File: config.mk
export PLATFORM = ihp-sg13g2
export DESIGN_NAME = bit_serializer
export DESIGN_NICKNAME = d
export VERILOG_FILES = /design/src/rtl/bit_serializer.sv
export SDC_FILE = /design/constraint.sdc
export NUM_CORES = 1
export LEC_CHECK = 0
export BUFFER_PORTS_ARGS = -buffer_cell sg13g2_buf_2
export CAP_MARGIN = 0
export CORE_AREA = 22 22 87 90
export CTS_BUF_LIST = sg13g2_buf_4 sg13g2_buf_8 sg13g2_buf_16
export CTS_CLUSTER_SIZE = 8
export DETAILED_ROUTE_END_ITERATION = 7
export DIE_AREA = 0 0 109 112
export GPL_ROUTABILITY_DRIVEN = 0
export PLACE_DENSITY = 0.75
export SLEW_MARGIN = 10
export SYNTH_ARGS = -nofsm -noshare
export SYNTH_HDL_FRONTEND = slang
export SYNTH_SLANG_ARGS = --single-unit
File: constraint.sdc
create_clock -name clk -period 0.94 [get_ports clk]
set_clock_uncertainty 0.05 [all_clocks]
set_input_delay 0.188 -clock clk [delete_from_list [all_inputs] [get_ports clk]]
set_output_delay 0.188 -clock clk [all_outputs]
set_load 0.05 [all_outputs]
File: src/rtl/bit_serializer.sv
// Parallel-to-serial front end: DATA_W-bit words in over valid/ready,
// one bit per clock out, with a one-word holding register for streaming.
module bit_serializer #(
    parameter int DATA_W    = 8,
    parameter bit MSB_FIRST = 1'b1
) (
    input  logic              clk,
    input  logic              rst,
    input  logic [DATA_W-1:0] data_i,
    input  logic              data_valid_i,
    output logic              data_ready_o,
    output logic              d_o,
    output logic              valid_o,
    output logic              word_done_o,
    output logic              busy_o
);

    localparam int CW = $clog2(DATA_W);
    localparam logic [CW-1:0] LAST = CW'(DATA_W - 1);

    typedef enum logic {
        S_IDLE,
        S_SEND
    } state_t;

    state_t            r_state;
    logic [CW-1:0]     r_cnt;
    logic [DATA_W-1:0] r_shift;
    logic [DATA_W-1:0] r_hold;
    logic              r_hold_full;

    state_t            w_state_nx;
    logic [CW-1:0]     w_cnt_nx;
    logic [DATA_W-1:0] w_shift_nx;
    logic [DATA_W-1:0] w_hold_nx;
    logic              w_hold_full_nx;
    logic [DATA_W-1:0] w_shifted;
    logic              w_out_bit;
    logic              w_accept;
    logic              w_last;

    assign data_ready_o = rst & ~r_hold_full;
    assign w_accept     = data_valid_i & data_ready_o;
    assign w_last       = (r_state == S_SEND) && (r_cnt == LAST);
    assign w_out_bit    = MSB_FIRST ? r_shift[DATA_W-1] : r_shift[0];

    assign valid_o      = (r_state == S_SEND);
    assign d_o          = (r_state == S_SEND) & w_out_bit;
    assign word_done_o  = w_last;
    assign busy_o       = (r_state == S_SEND) | r_hold_full;

    // Shift toward the output end so the next bit lands on d_o.
    always_comb begin
        w_shifted = r_shift;
        if (MSB_FIRST) begin
            w_shifted = {r_shift[DATA_W-2:0], 1'b0};
        end else begin
            w_shifted = {1'b0, r_shift[DATA_W-1:1]};
        end
    end

    // Next-state: route each accepted word to SHIFT or HOLD, advance bits.
    always_comb begin
        w_state_nx     = r_state;
        w_cnt_nx       = r_cnt;
        w_shift_nx     = r_shift;
        w_hold_nx      = r_hold;
        w_hold_full_nx = r_hold_full;
        unique case (r_state)
            S_IDLE: begin
                if (w_accept) begin
                    w_shift_nx = data_i;
                    w_cnt_nx   = '0;
                    w_state_nx = S_SEND;
                end
            end
            S_SEND: begin
                if (!w_last) begin
                    w_shift_nx = w_shifted;
                    w_cnt_nx   = r_cnt + 1'b1;
                    if (w_accept) begin
                        w_hold_nx      = data_i;
                        w_hold_full_nx = 1'b1;
                    end
                end else if (r_hold_full) begin
                    w_shift_nx     = r_hold;
                    w_hold_full_nx = 1'b0;
                    w_cnt_nx       = '0;
                end else if (w_accept) begin
                    w_shift_nx = data_i;
                    w_cnt_nx   = '0;
                end else begin
                    w_cnt_nx   = '0;
                    w_state_nx = S_IDLE;
                end
            end
            default: w_state_nx = S_IDLE;
        endcase
    end

    // State register with synchronous active-low reset.
    always_ff @(posedge clk) begin
        if (!rst) begin
            r_state     <= S_IDLE;
            r_cnt       <= '0;
            r_shift     <= '0;
            r_hold      <= '0;
            r_hold_full <= 1'b0;
        end else begin
            r_state     <= w_state_nx;
            r_cnt       <= w_cnt_nx;
            r_shift     <= w_shift_nx;
            r_hold      <= w_hold_nx;
            r_hold_full <= w_hold_full_nx;
        end
    end

endmodule

==> results of run 1 <==
[Yosys cell counts, types with 3 or more instances]
cell type	instances
nor2_1	4
buf_8	3
nand3_1	9
a21o_1	7
o21ai_1	4
dfrbpq_1	21
a21oi_1	13
nand2_1	7
mux2_1	16
and2_1	11
inv_1	3
[registers in the layout, summed over array words and instances, names as in the netlist]
signal	flops
r_hold	8
valid_o	1
r_hold_full	1
r_cnt	3
r_shift	8
[metrics by stage]
step	TNS (ps)	setup slack, ps	hold slack [ps]	cells
global placement	-344.0	-28.65	250.4	163
global route	-2033	-141.5	208.2	178
detailed placement	-476.5	-52.34	252.1	163
floorplan	-1129	-122.6	228.8	134
finish	-915.0	-87.81	214.2	178
CTS	-423.2	-91.43	206.4	177
[layout make-up]
| cell class | count | area (µm²) | share of cell area |
|---|---|---|---|
| clock buffers | 5 | 72.58 | 0.02668 |
| clock inverters | 3 | 16.33 | 0.006004 |
| inverters | 3 | 16.33 | 0.006004 |
| multi-input cells | 81 | 929.0 | 0.3416 |
| flip-flops and latches | 21 | 1038 | 0.3816 |
| tie cells | 21 | 152.4 | 0.05604 |
| repair buffers | 44 | 495.3 | 0.1821 |
[cells by family (layout without fill, tap and decap cells)]
logic type	after synthesis	after routing	share of synthesized area
muxes	16	16	0.1395
buffers and inverters	11	55	0.06713
and+or+nand+nor	41	41	0.1787
AOI/OAI and AO/OA	24	24	0.1168
DFF	21	21	0.4943
other	1	21	0.003487
[repair_timing]
item,in CTS,in global routing
pin swaps,3,1
hold buffers,0,0
gates resized for setup,18,8
setup endpoints to repair,20,23
setup buffers,11,1
[routing by layer]
layer / global-route usage / up-vias / wire length [µm]
Metal3: 0.07313 / 35 / 1606
Metal2: 0.1163 / 420 / 1920
Metal5: 0 / - / 0
Metal1: - / 517 / -
Metal4: 0 / 0 / 161
[report_power, final]
group          internal, mW  total (mW)  switching (mW)
registers              1.25        1.27          0.0155
clock network         0.206       0.418           0.212
logic                 0.120       0.232           0.112
total                  1.58        1.92           0.340
[worst max-delay path: stages, from the launching register on]
cell	delay [ps]
dfrbpq_2	200
nand3_1	110
buf_2	110
nor2_2	80
buf_8	110
[worst max path at each step]
stage,slack (ps),from,depth (start not counted),endpoint
after detailed placement,-50,data_valid_i,6,r_hold[3]
after CTS,-90,r_cnt[1],4,word_done_o
after global placement,-30,r_cnt[2],4,r_shift[1]
after floorplan,-120,valid_o,6,r_hold[7]
after global routing,-140,r_cnt[1],4,word_done_o
final,-90,r_cnt[1],4,word_done_o
==> out/results.txt, run 1 <==
Initial Util - 0.4998
Vias per inst - 5.461
Worst hold start - data_i[1]
Yosys warns - 1
Status - finished with violations
Die width - 109 µm
Pwr Total - 1.919 mW
Number of distinct library cells after synthesis - 23
Overall fraction of global-route tracks in use - 0.04581
Top cells by area, synth - dfrbpq_1, mux2_1, a21oi_1
DRC marker count from the first detailed-route iteration - 69
Fraction of layout cells with a size suffix above 1 - 0.2472
Root Driver - buf_4
Via total after detailed routing - 972
Synth Cell Area - 2081 µm²
I/O pins - 16
RSZ-0062 raised after global routing - yes
Synth area leader - dfrbpq_1
# fillers - 209
Reg2Reg Setup Slack - -60 ps
Core area - 4164 µm²
Mapped Avg Cell Area - 18.26 µm²
Max Clk Rate - 972.9 MHz
Total Wirelength - 3689 µm
Clock latency at the later pin of the worst-skew pair - 190 ps
Crit path required time - 700 ps
CTS tree - built
Crit path time final - 1028 ps
Cell row count - 17
Final instance area - 2720 µm²
Final setup margin - -87.81 ps
Fin util - 0.6532
DIE HEIGHT - 112 µm
Dpl hpwl - 2774 µm
Max-slew headroom - 0.9434
Most common cell after layout, fill and taps aside - tiehi
Die area - 12210 µm²
Worst reg2reg path endpoint - r_shift[7]
Failing checks - setup timing
Total CTS buffers - 5
H-tree depth - 2
WL per Instance - 20.72 µm
Initial antenna violation count - 0
Critical path class - register to output port
Area after DPL - 2433 µm²
Worst Setup End Kind - output port
Critical Path Fanout Max - 3
First-pass GRT wire length - 6033 µm
Min-Delay Path Class - primary input to register
Hold-critical path endpoint - r_hold[1]
Ant. Diodes - 0
Largest net degree at the start of global routing - 9
CP Data Arrival Time - 790 ps
Post-synth top area share - 0.4943
PD cells - 705.6 nW/µm²
Clock Tree Buf Depth - 2
Number of synthesized register bits - 21
Fin. max-slew vios - 0
Maximum vdd drop - 8.769 mV
Hold Path Depth - 3
Final hold violation count - 0
Post-Synthesis Cells - 114
Port Buffers - 15
Sequential area share after synthesis - 0.4943
Slew @ Worst Pin - 142.0 ps
Drt first pass iters - 4
Most frequent cells in the layout - tiehi, buf_2, buf_1
Overflow after GRT - 0
Dominant synthesized flop cell - dfrbpq_1
R2r startpoint - r_cnt[1]
Tcrit/Tclk final - 1.093
Nets - 188
Tapcell Cnt - 0
Number of setup violations in the final report - 19
Post-DRT Antenna Nets - 0
Max_cap viols - 0
Reg clk slew, reported paths - 50 ps
Layout area overhead - 30.69%
Residual DRC count - 0
Number of global-route vias before repair - 1032
Reg2reg path depth - 5
Startpoint Class - register
Max-fanout violation count - 0
Static leakage - 108.1 nW
Clock sinks - 21
No activity file was read; power rests on OpenSTA's default activity.
==> run 2: changes to the inputs <==
==> constraint.sdc (replaced) <==
create_clock -name clk -period 0.94 [get_ports clk]
set_clock_uncertainty 0.05 [all_clocks]
set_input_delay 0.047 -clock clk [delete_from_list [all_inputs] [get_ports clk]]
set_output_delay 0.047 -clock clk [all_outputs]
set_load 0.05 [all_outputs]
==> run 2 against run 1 <==
The run still ends with setup timing unresolved; sequential share of layout area is 2.0 points higher; first-iteration DRC count up 10%; sequential cell count did not move; hold slack worse by 200 ps; non-clock buffer count shrank 8; clock power fell by 1%; die area did not move; largest power group unchanged.
==> out/results.txt, run 2 (synthesis gave the netlist of run 1 again) <==
DIE HEIGHT - 112 µm (unchanged)
Clk network pwr share - 0.221 (+0.003)
Critical path class - register to register
Crit-path cells - nand3_1, buf_2, buf_8, buf_2, nand2_2, a21oi_1, a21o_1
Worst reg2reg path endpoint - r_shift[1]
Status - finished with violations
Port Buffers - 15 (unchanged)
Clock sinks - 21 (unchanged)
Hold Buf Count CTS - 0 (unchanged)
Failing checks - setup timing
Total Wirelength - 3830 µm (+3.8%)
Tcrit/Tclk final - 1.070 (-0.02318)
Root Driver - buf_4
Fin util - 0.6214 (-0.03181)
Area after DPL - 2395 µm² (-1.6%)
WL per Instance - 22.53 µm (+8.7%)
Number of setup violations in the final report - 10 (-9)
Dpl hpwl - 2783 µm (+0.32%)
Clock latency at the later pin of the worst-skew pair - 190 ps (about the same)
Total CTS buffers - 5 (unchanged)
Core area - 4164 µm² (unchanged)
RSZ-0062 raised after global routing - yes
Highest-delay cell along the critical path - dfrbpq_2
Startpoint Class - register
Final hold slack - 18.12 ps (-196.1 ps)
Initial Util - 0.4998 (unchanged)
Max_cap viols - 0 (unchanged)
Cell row count - 17 (unchanged)
Worst hold start - data_valid_i
Net Sw Frac - 0.1755 (-0.001490)
Crit path time final - 1006 ps (-21.79 ps)
Reg2Reg Setup Slack - -70 ps (about the same)
R2r startpoint - r_cnt[2]
Overflow after GRT - 0 (unchanged)
Combinational share of power - 0.102 (-0.019)
Critical Path Fanout Max - 3 (unchanged)
Ant. Diodes - 0 (unchanged)
Reg2reg path depth - 7 (+2)
Slew @ Worst Pin - 174.3 ps (+32.23 ps)
Hold Path Depth - 3 (unchanged)
Register share of total power - 0.677 (+0.015)
Crit path required time - 960 ps (+260 ps)
Worst Setup End Kind - register
Reg clk slew, reported paths - 50 ps (about the same)
Vias per inst - 5.641 (+3.3%)
Final hold violation count - 0 (unchanged)
PD cells - 724.3 nW/µm² (+2.7%)
Most common cell after layout, fill and taps aside - buf_2
Psw - 0.3288 mW (-3.2%)
H-tree depth - 2 (unchanged)
Cell mode on critical path - buf_2
Internal power - 1.545 mW (-2.2%)
Die area - 12210 µm² (unchanged)
Final setup margin - -66.02 ps (+21.79 ps)
Biggest regs - r_hold x8, r_shift x8, r_cnt x3
WP buf/inv - 3 (+1)
CTS tree - built
Largest net degree at the start of global routing - 9 (unchanged)
Min-Delay Path Class - primary input to register
Number of global-route vias before repair - 954 (-7.6%)
Via total after detailed routing - 959 (-1.3%)
Tapcell Cnt - 0 (unchanged)
Clock Tree Buf Depth - 2 (unchanged)
Nets - 180 (-4.3%)
Fraction of layout cells with a size suffix above 1 - 0.2647 (+0.01751)
First-pass GRT wire length - 6091 µm (+0.96%)
CP Data Arrival Time - 1030 ps (+240 ps)
Max-slew headroom - 0.9305 (-0.01285)
Max Clk Rate - 994.0 MHz (+2.2%)
Drt first pass iters - 4 (unchanged)
CP max stage delay - 200 ps (about the same)
Overall fraction of global-route tracks in use - 0.04547 (-0.0003393)
Maximum vdd drop - 4.698 mV (-46%)
Max-fanout violation count - 0 (unchanged)
Layout area overhead - 24.32%
Most frequent cells in the layout - buf_2, tiehi, mux2_1, dfrbpq_1, a21oi_1
Fin. max-slew vios - 0 (unchanged)
I/O pins - 16 (unchanged)
Final instance area - 2587 µm² (-4.9%)
Die width - 109 µm (unchanged)
Residual DRC count - 0 (unchanged)
Static leakage - 111.3 nW (+3.0%)
CP top delay family - buffers and inverters
Post-DRT Antenna Nets - 0 (unchanged)
DRC marker count from the first detailed-route iteration - 76 (+10%)
Initial antenna violation count - 0 (unchanged)
Hold-critical path endpoint - r_hold_full
run 2: cell types whose count changed in the layout (fill, tap and decap cells not counted), sizes merged:
| cell | delta |
|---|---|
| buf | -8 |
run 2: power groups by stage:
stage	Clock [mW]	Sequential, mW	Combinational (mW)
6_report	0.414	1.27	0.191
5_1_grt	0.455	1.27	0.210
4_1_cts	0.425	1.27	0.185
3_5_place_dp	0	1.28	0.182
3_3_place_gp	0	1.28	0.177
2_1_floorplan	0	1.29	0.129
run 2: metal layers:
metal / track usage / vias to the layer above / routed length, µm
Metal1: - / 500 / -
Metal2: 0.1239 / 430 / 2137
Metal3: 0.06645 / 29 / 1515
Metal4: 0 / 0 / 177
Metal5: 0 / - / 0
run 2: layout make-up:
class                   instances  area [µm²]
clock buffers                   5       72.58
clock inverters                 3       16.33
fillers                       223        1577
inverters                       3       18.14
multi-input cells              81       932.6
flip-flops and latches         21        1038
tie cells                      21       152.4
repair buffers                 36       357.4
run 2: worst register-to-register path, delay by kind of cell (launching register included):
kind | cells | stage delay (ps)
AOI/OAI and AO/OA | 2 | 190
buffers and inverters | 3 | 290
DFF | 1 | 200
and+or+nand+nor | 2 | 170
run 2: timing repair:
action                                  in CTS  in global routing
endpoints found under the setup margin      18                 20
setup buffers                                4                  1
resized for setup                            8                 11
pin swaps                                    4                  5
run 2: worst max-delay path by stage:
stage               depth (start not counted)           to  slack, ps  startpoint
finish                                      7   r_shift[1]        -70    r_cnt[2]
global route                                5  word_done_o       -100    r_cnt[2]
CTS                                         5  word_done_o        -40    r_cnt[1]
detailed placement                          4   r_shift[1]        -40    r_cnt[1]
global placement                            4   r_shift[2]        -10    r_cnt[1]
floorplan                                   6    r_hold[7]       -120     valid_o
run 2: stage by stage:
stage	setup TNS, ps	worst slack (ps)	cells	power [mW]
6_report	-355.3	-66.02	170	1.874
5_1_grt	-1041	-96.88	170	1.934
4_1_cts	-122.0	-42.59	170	1.877
3_5_place_dp	-197.6	-41.11	158	1.464
3_3_place_gp	-45.67	-12.61	158	1.458
2_1_floorplan	-1129	-122.6	134	1.414
==> run 3: changes to the inputs <==
--- a/config.mk
+++ b/config.mk
@@ -14,5 +14,5 @@
 export DIE_AREA = 0 0 109 112
 export GPL_ROUTABILITY_DRIVEN = 0
-export PLACE_DENSITY = 0.75
+export PLACE_DENSITY = 0.85
 export SLEW_MARGIN = 10
 export SYNTH_ARGS = -nofsm -noshare
--- a/constraint.sdc
+++ b/constraint.sdc
@@ -3,3 +3,3 @@
 set_input_delay 0.047 -clock clk [delete_from_list [all_inputs] [get_ports clk]]
 set_output_delay 0.047 -clock clk [all_outputs]
-set_load 0.05 [all_outputs]
+set_load 0.1 [all_outputs]
==> run 3 against run 2 <==
The run still ends with setup timing unresolved; clock power increased by 2%; first-iteration DRC count decreased by 18%; global-route usage increased by 0.33 points; critical path depth decreased by 3; hold slack improved by 2.0 ps; wire length increased by 2.2%; worst setup slack got worse by 23 ps; largest cell class unchanged; largest power group unchanged.
==> out/results.txt, run 3 (synthesis gave the netlist of run 1 again) <==
Hold Path Depth - 3 (unchanged)
Largest net degree at the start of global routing - 9 (unchanged)
Reg2reg path depth - 4 (-3)
Vias per inst - 5.828 (+3.3%)
Hold-critical path endpoint - r_hold_full
Slew @ Worst Pin - 215.6 ps (+41.34 ps)
First-pass GRT wire length - 6472 µm (+6.3%)
Die width - 109 µm (unchanged)
Setup TNS - -753.0 ps (-397.7 ps)
Port Buffers - 15 (unchanged)
Fraction of layout cells with a size suffix above 1 - 0.2308 (-0.03394)
Crit path required time - 970 ps (about the same)
Die area - 12210 µm² (unchanged)
PD cells - 745.2 nW/µm² (+2.9%)
Setup WS pre-CTS - -52.34 ps (-11.23 ps)
Overall fraction of global-route tracks in use - 0.04877 (+0.003308)
Fin. max-slew vios - 0 (unchanged)
Max_cap viols - 0 (unchanged)
Biggest regs - r_hold x8, r_shift x8, r_cnt x3
Critical path class - register to register
Static leakage - 114.4 nW (+2.8%)
WL per Instance - 23.16 µm (+2.8%)
Number of global-route vias before repair - 970 (+1.7%)
Core area - 4164 µm² (unchanged)
Reg2Reg Setup Slack - -90 ps (-20 ps)
H-tree depth - 2 (unchanged)
Multi-input gate area - 916.3 µm² (-1.8%)
Ant. Diodes - 0 (unchanged)
Residual DRC count - 0 (unchanged)
Dpl hpwl - 2915 µm (+4.7%)
Clock latency at the later pin of the worst-skew pair - 190 ps (about the same)
Clock Tree Buf Depth - 2 (unchanged)
Final hold violation count - 0 (unchanged)
Final setup margin - -89.50 ps (-23.48 ps)
Worst hold start - data_valid_i
R2r startpoint - r_cnt[2]
Tcrit/Tclk final - 1.095 (+0.02498)
Worst reg2reg path endpoint - r_shift[3]
Min-Delay Path Class - primary input to register
Sequential cell area - 1038 µm² (unchanged)
Critical Path Fanout Max - 7 (+4)
Crit path time final - 1030 ps (+23.48 ps)
Tapcell Cnt - 0 (unchanged)
Fin util - 0.6148 (-0.006536)
Via total after detailed routing - 985 (+2.7%)
Most frequent cells in the layout - tiehi, buf_2, mux2_1, dfrbpq_1, a21oi_1
Maximum vdd drop - 5.194 mV (+11%)
DIE HEIGHT - 112 µm (unchanged)
DRC marker count from the first detailed-route iteration - 62 (-18%)
Total CTS buffers - 5 (unchanged)
Worst Setup End Kind - register
Max Clk Rate - 971.3 MHz (-2.3%)
Nets - 179 (-0.56%)
# fillers - 219 (-1.8%)
Initial antenna violation count - 0 (unchanged)
Drt first pass iters - 4 (unchanged)
I/O pins - 16 (unchanged)
Number of setup violations in the final report - 17 (+7)
Max-slew headroom - 0.9140 (-0.01649)
Root Driver - buf_4
Layout area overhead - 23.02%
Cell row count - 17 (unchanged)
CTS tree - built
Count of non-filler cells in the finished layout - 169 (-0.59%)
Placed insts - 157 (-0.63%)
Most common cell after layout, fill and taps aside - tiehi
Overflow after GRT - 0 (unchanged)
CP Data Arrival Time - 1060 ps (+30 ps)
Total Wirelength - 3914 µm (+2.2%)
Status - finished with violations
Clock sinks - 21 (unchanged)
RSZ-0062 raised after global routing - yes
Post-DRT Antenna Nets - 0 (unchanged)
Reg clk slew, reported paths - 50 ps (about the same)
Pwr Total - 1.908 mW (+1.8%)
Startpoint Class - register
Max-fanout violation count - 0 (unchanged)
Failing checks - setup timing
Initial Util - 0.4998 (unchanged)
## run 3: changes by cell type in the layout (fill, tap and decap cells not counted), sizes merged
| cell | change |
|---|---|
| buf | -1 |
## run 3: routing by layer
metal / track usage / routed length [µm] / vias up
Metal3: 0.06152 / 1461 / 42
Metal4: 0.002422 / 183 / 2
Metal2: 0.1441 / 2258 / 438
Metal1: - / - / 503
Metal5: 0 / 11 / -
## run 3: per-stage QoR
stage | hold WS, ps | instance area [µm²]
floorplan | 116.4 | 2239
global placement | 212.3 | 2397
detailed placement | 213.1 | 2397
CTS | 11.83 | 2531
global route | 12.58 | 2560
finish | 20.10 | 2560
## run 3: power by group
part,switching (mW),internal (mW)
Combinational,0.127,0.0902
Clock,0.216,0.206
Sequential,0.0151,1.25
## run 3: what timing repair did
| action | in CTS | in global routing |
|---|---|---|
| pin swaps | 7 | 7 |
| hold buffers | 0 | 0 |
| setup buffers | 3 | 1 |
| setup endpoints to repair | 19 | 20 |
| gates resized for setup | 7 | 6 |
## run 3: worst max-delay path: stages (launching register included)
cell,delay [ps]
dfrbpq_2,200
nand3_1,140
o21ai_1,190
and2_2,200
a21o_1,130
## run 3: cell type report
cell class,instances,area share
Inverter,3,0.006378
Clock inverter,3,0.006378
Multi-Input combinational cell,81,0.3579
Tie cell,21,0.05953
Timing Repair Buffer,35,0.1361
Clock buffer,5,0.02835
Sequential cell,21,0.4054
## run 3: worst max-delay path by stage
stage / startpoint / end / slack (ps) / cells past startpoint
floorplan: valid_o / r_hold[7] / -220 / 6
global placement: r_hold_full / r_hold[5] / 4 / 5
detailed placement: r_cnt[0] / r_shift[3] / -50 / 4
CTS: r_cnt[1] / r_shift[3] / -20 / 4
global route: r_cnt[0] / r_shift[3] / -120 / 4
finish: r_cnt[2] / r_shift[3] / -90 / 4
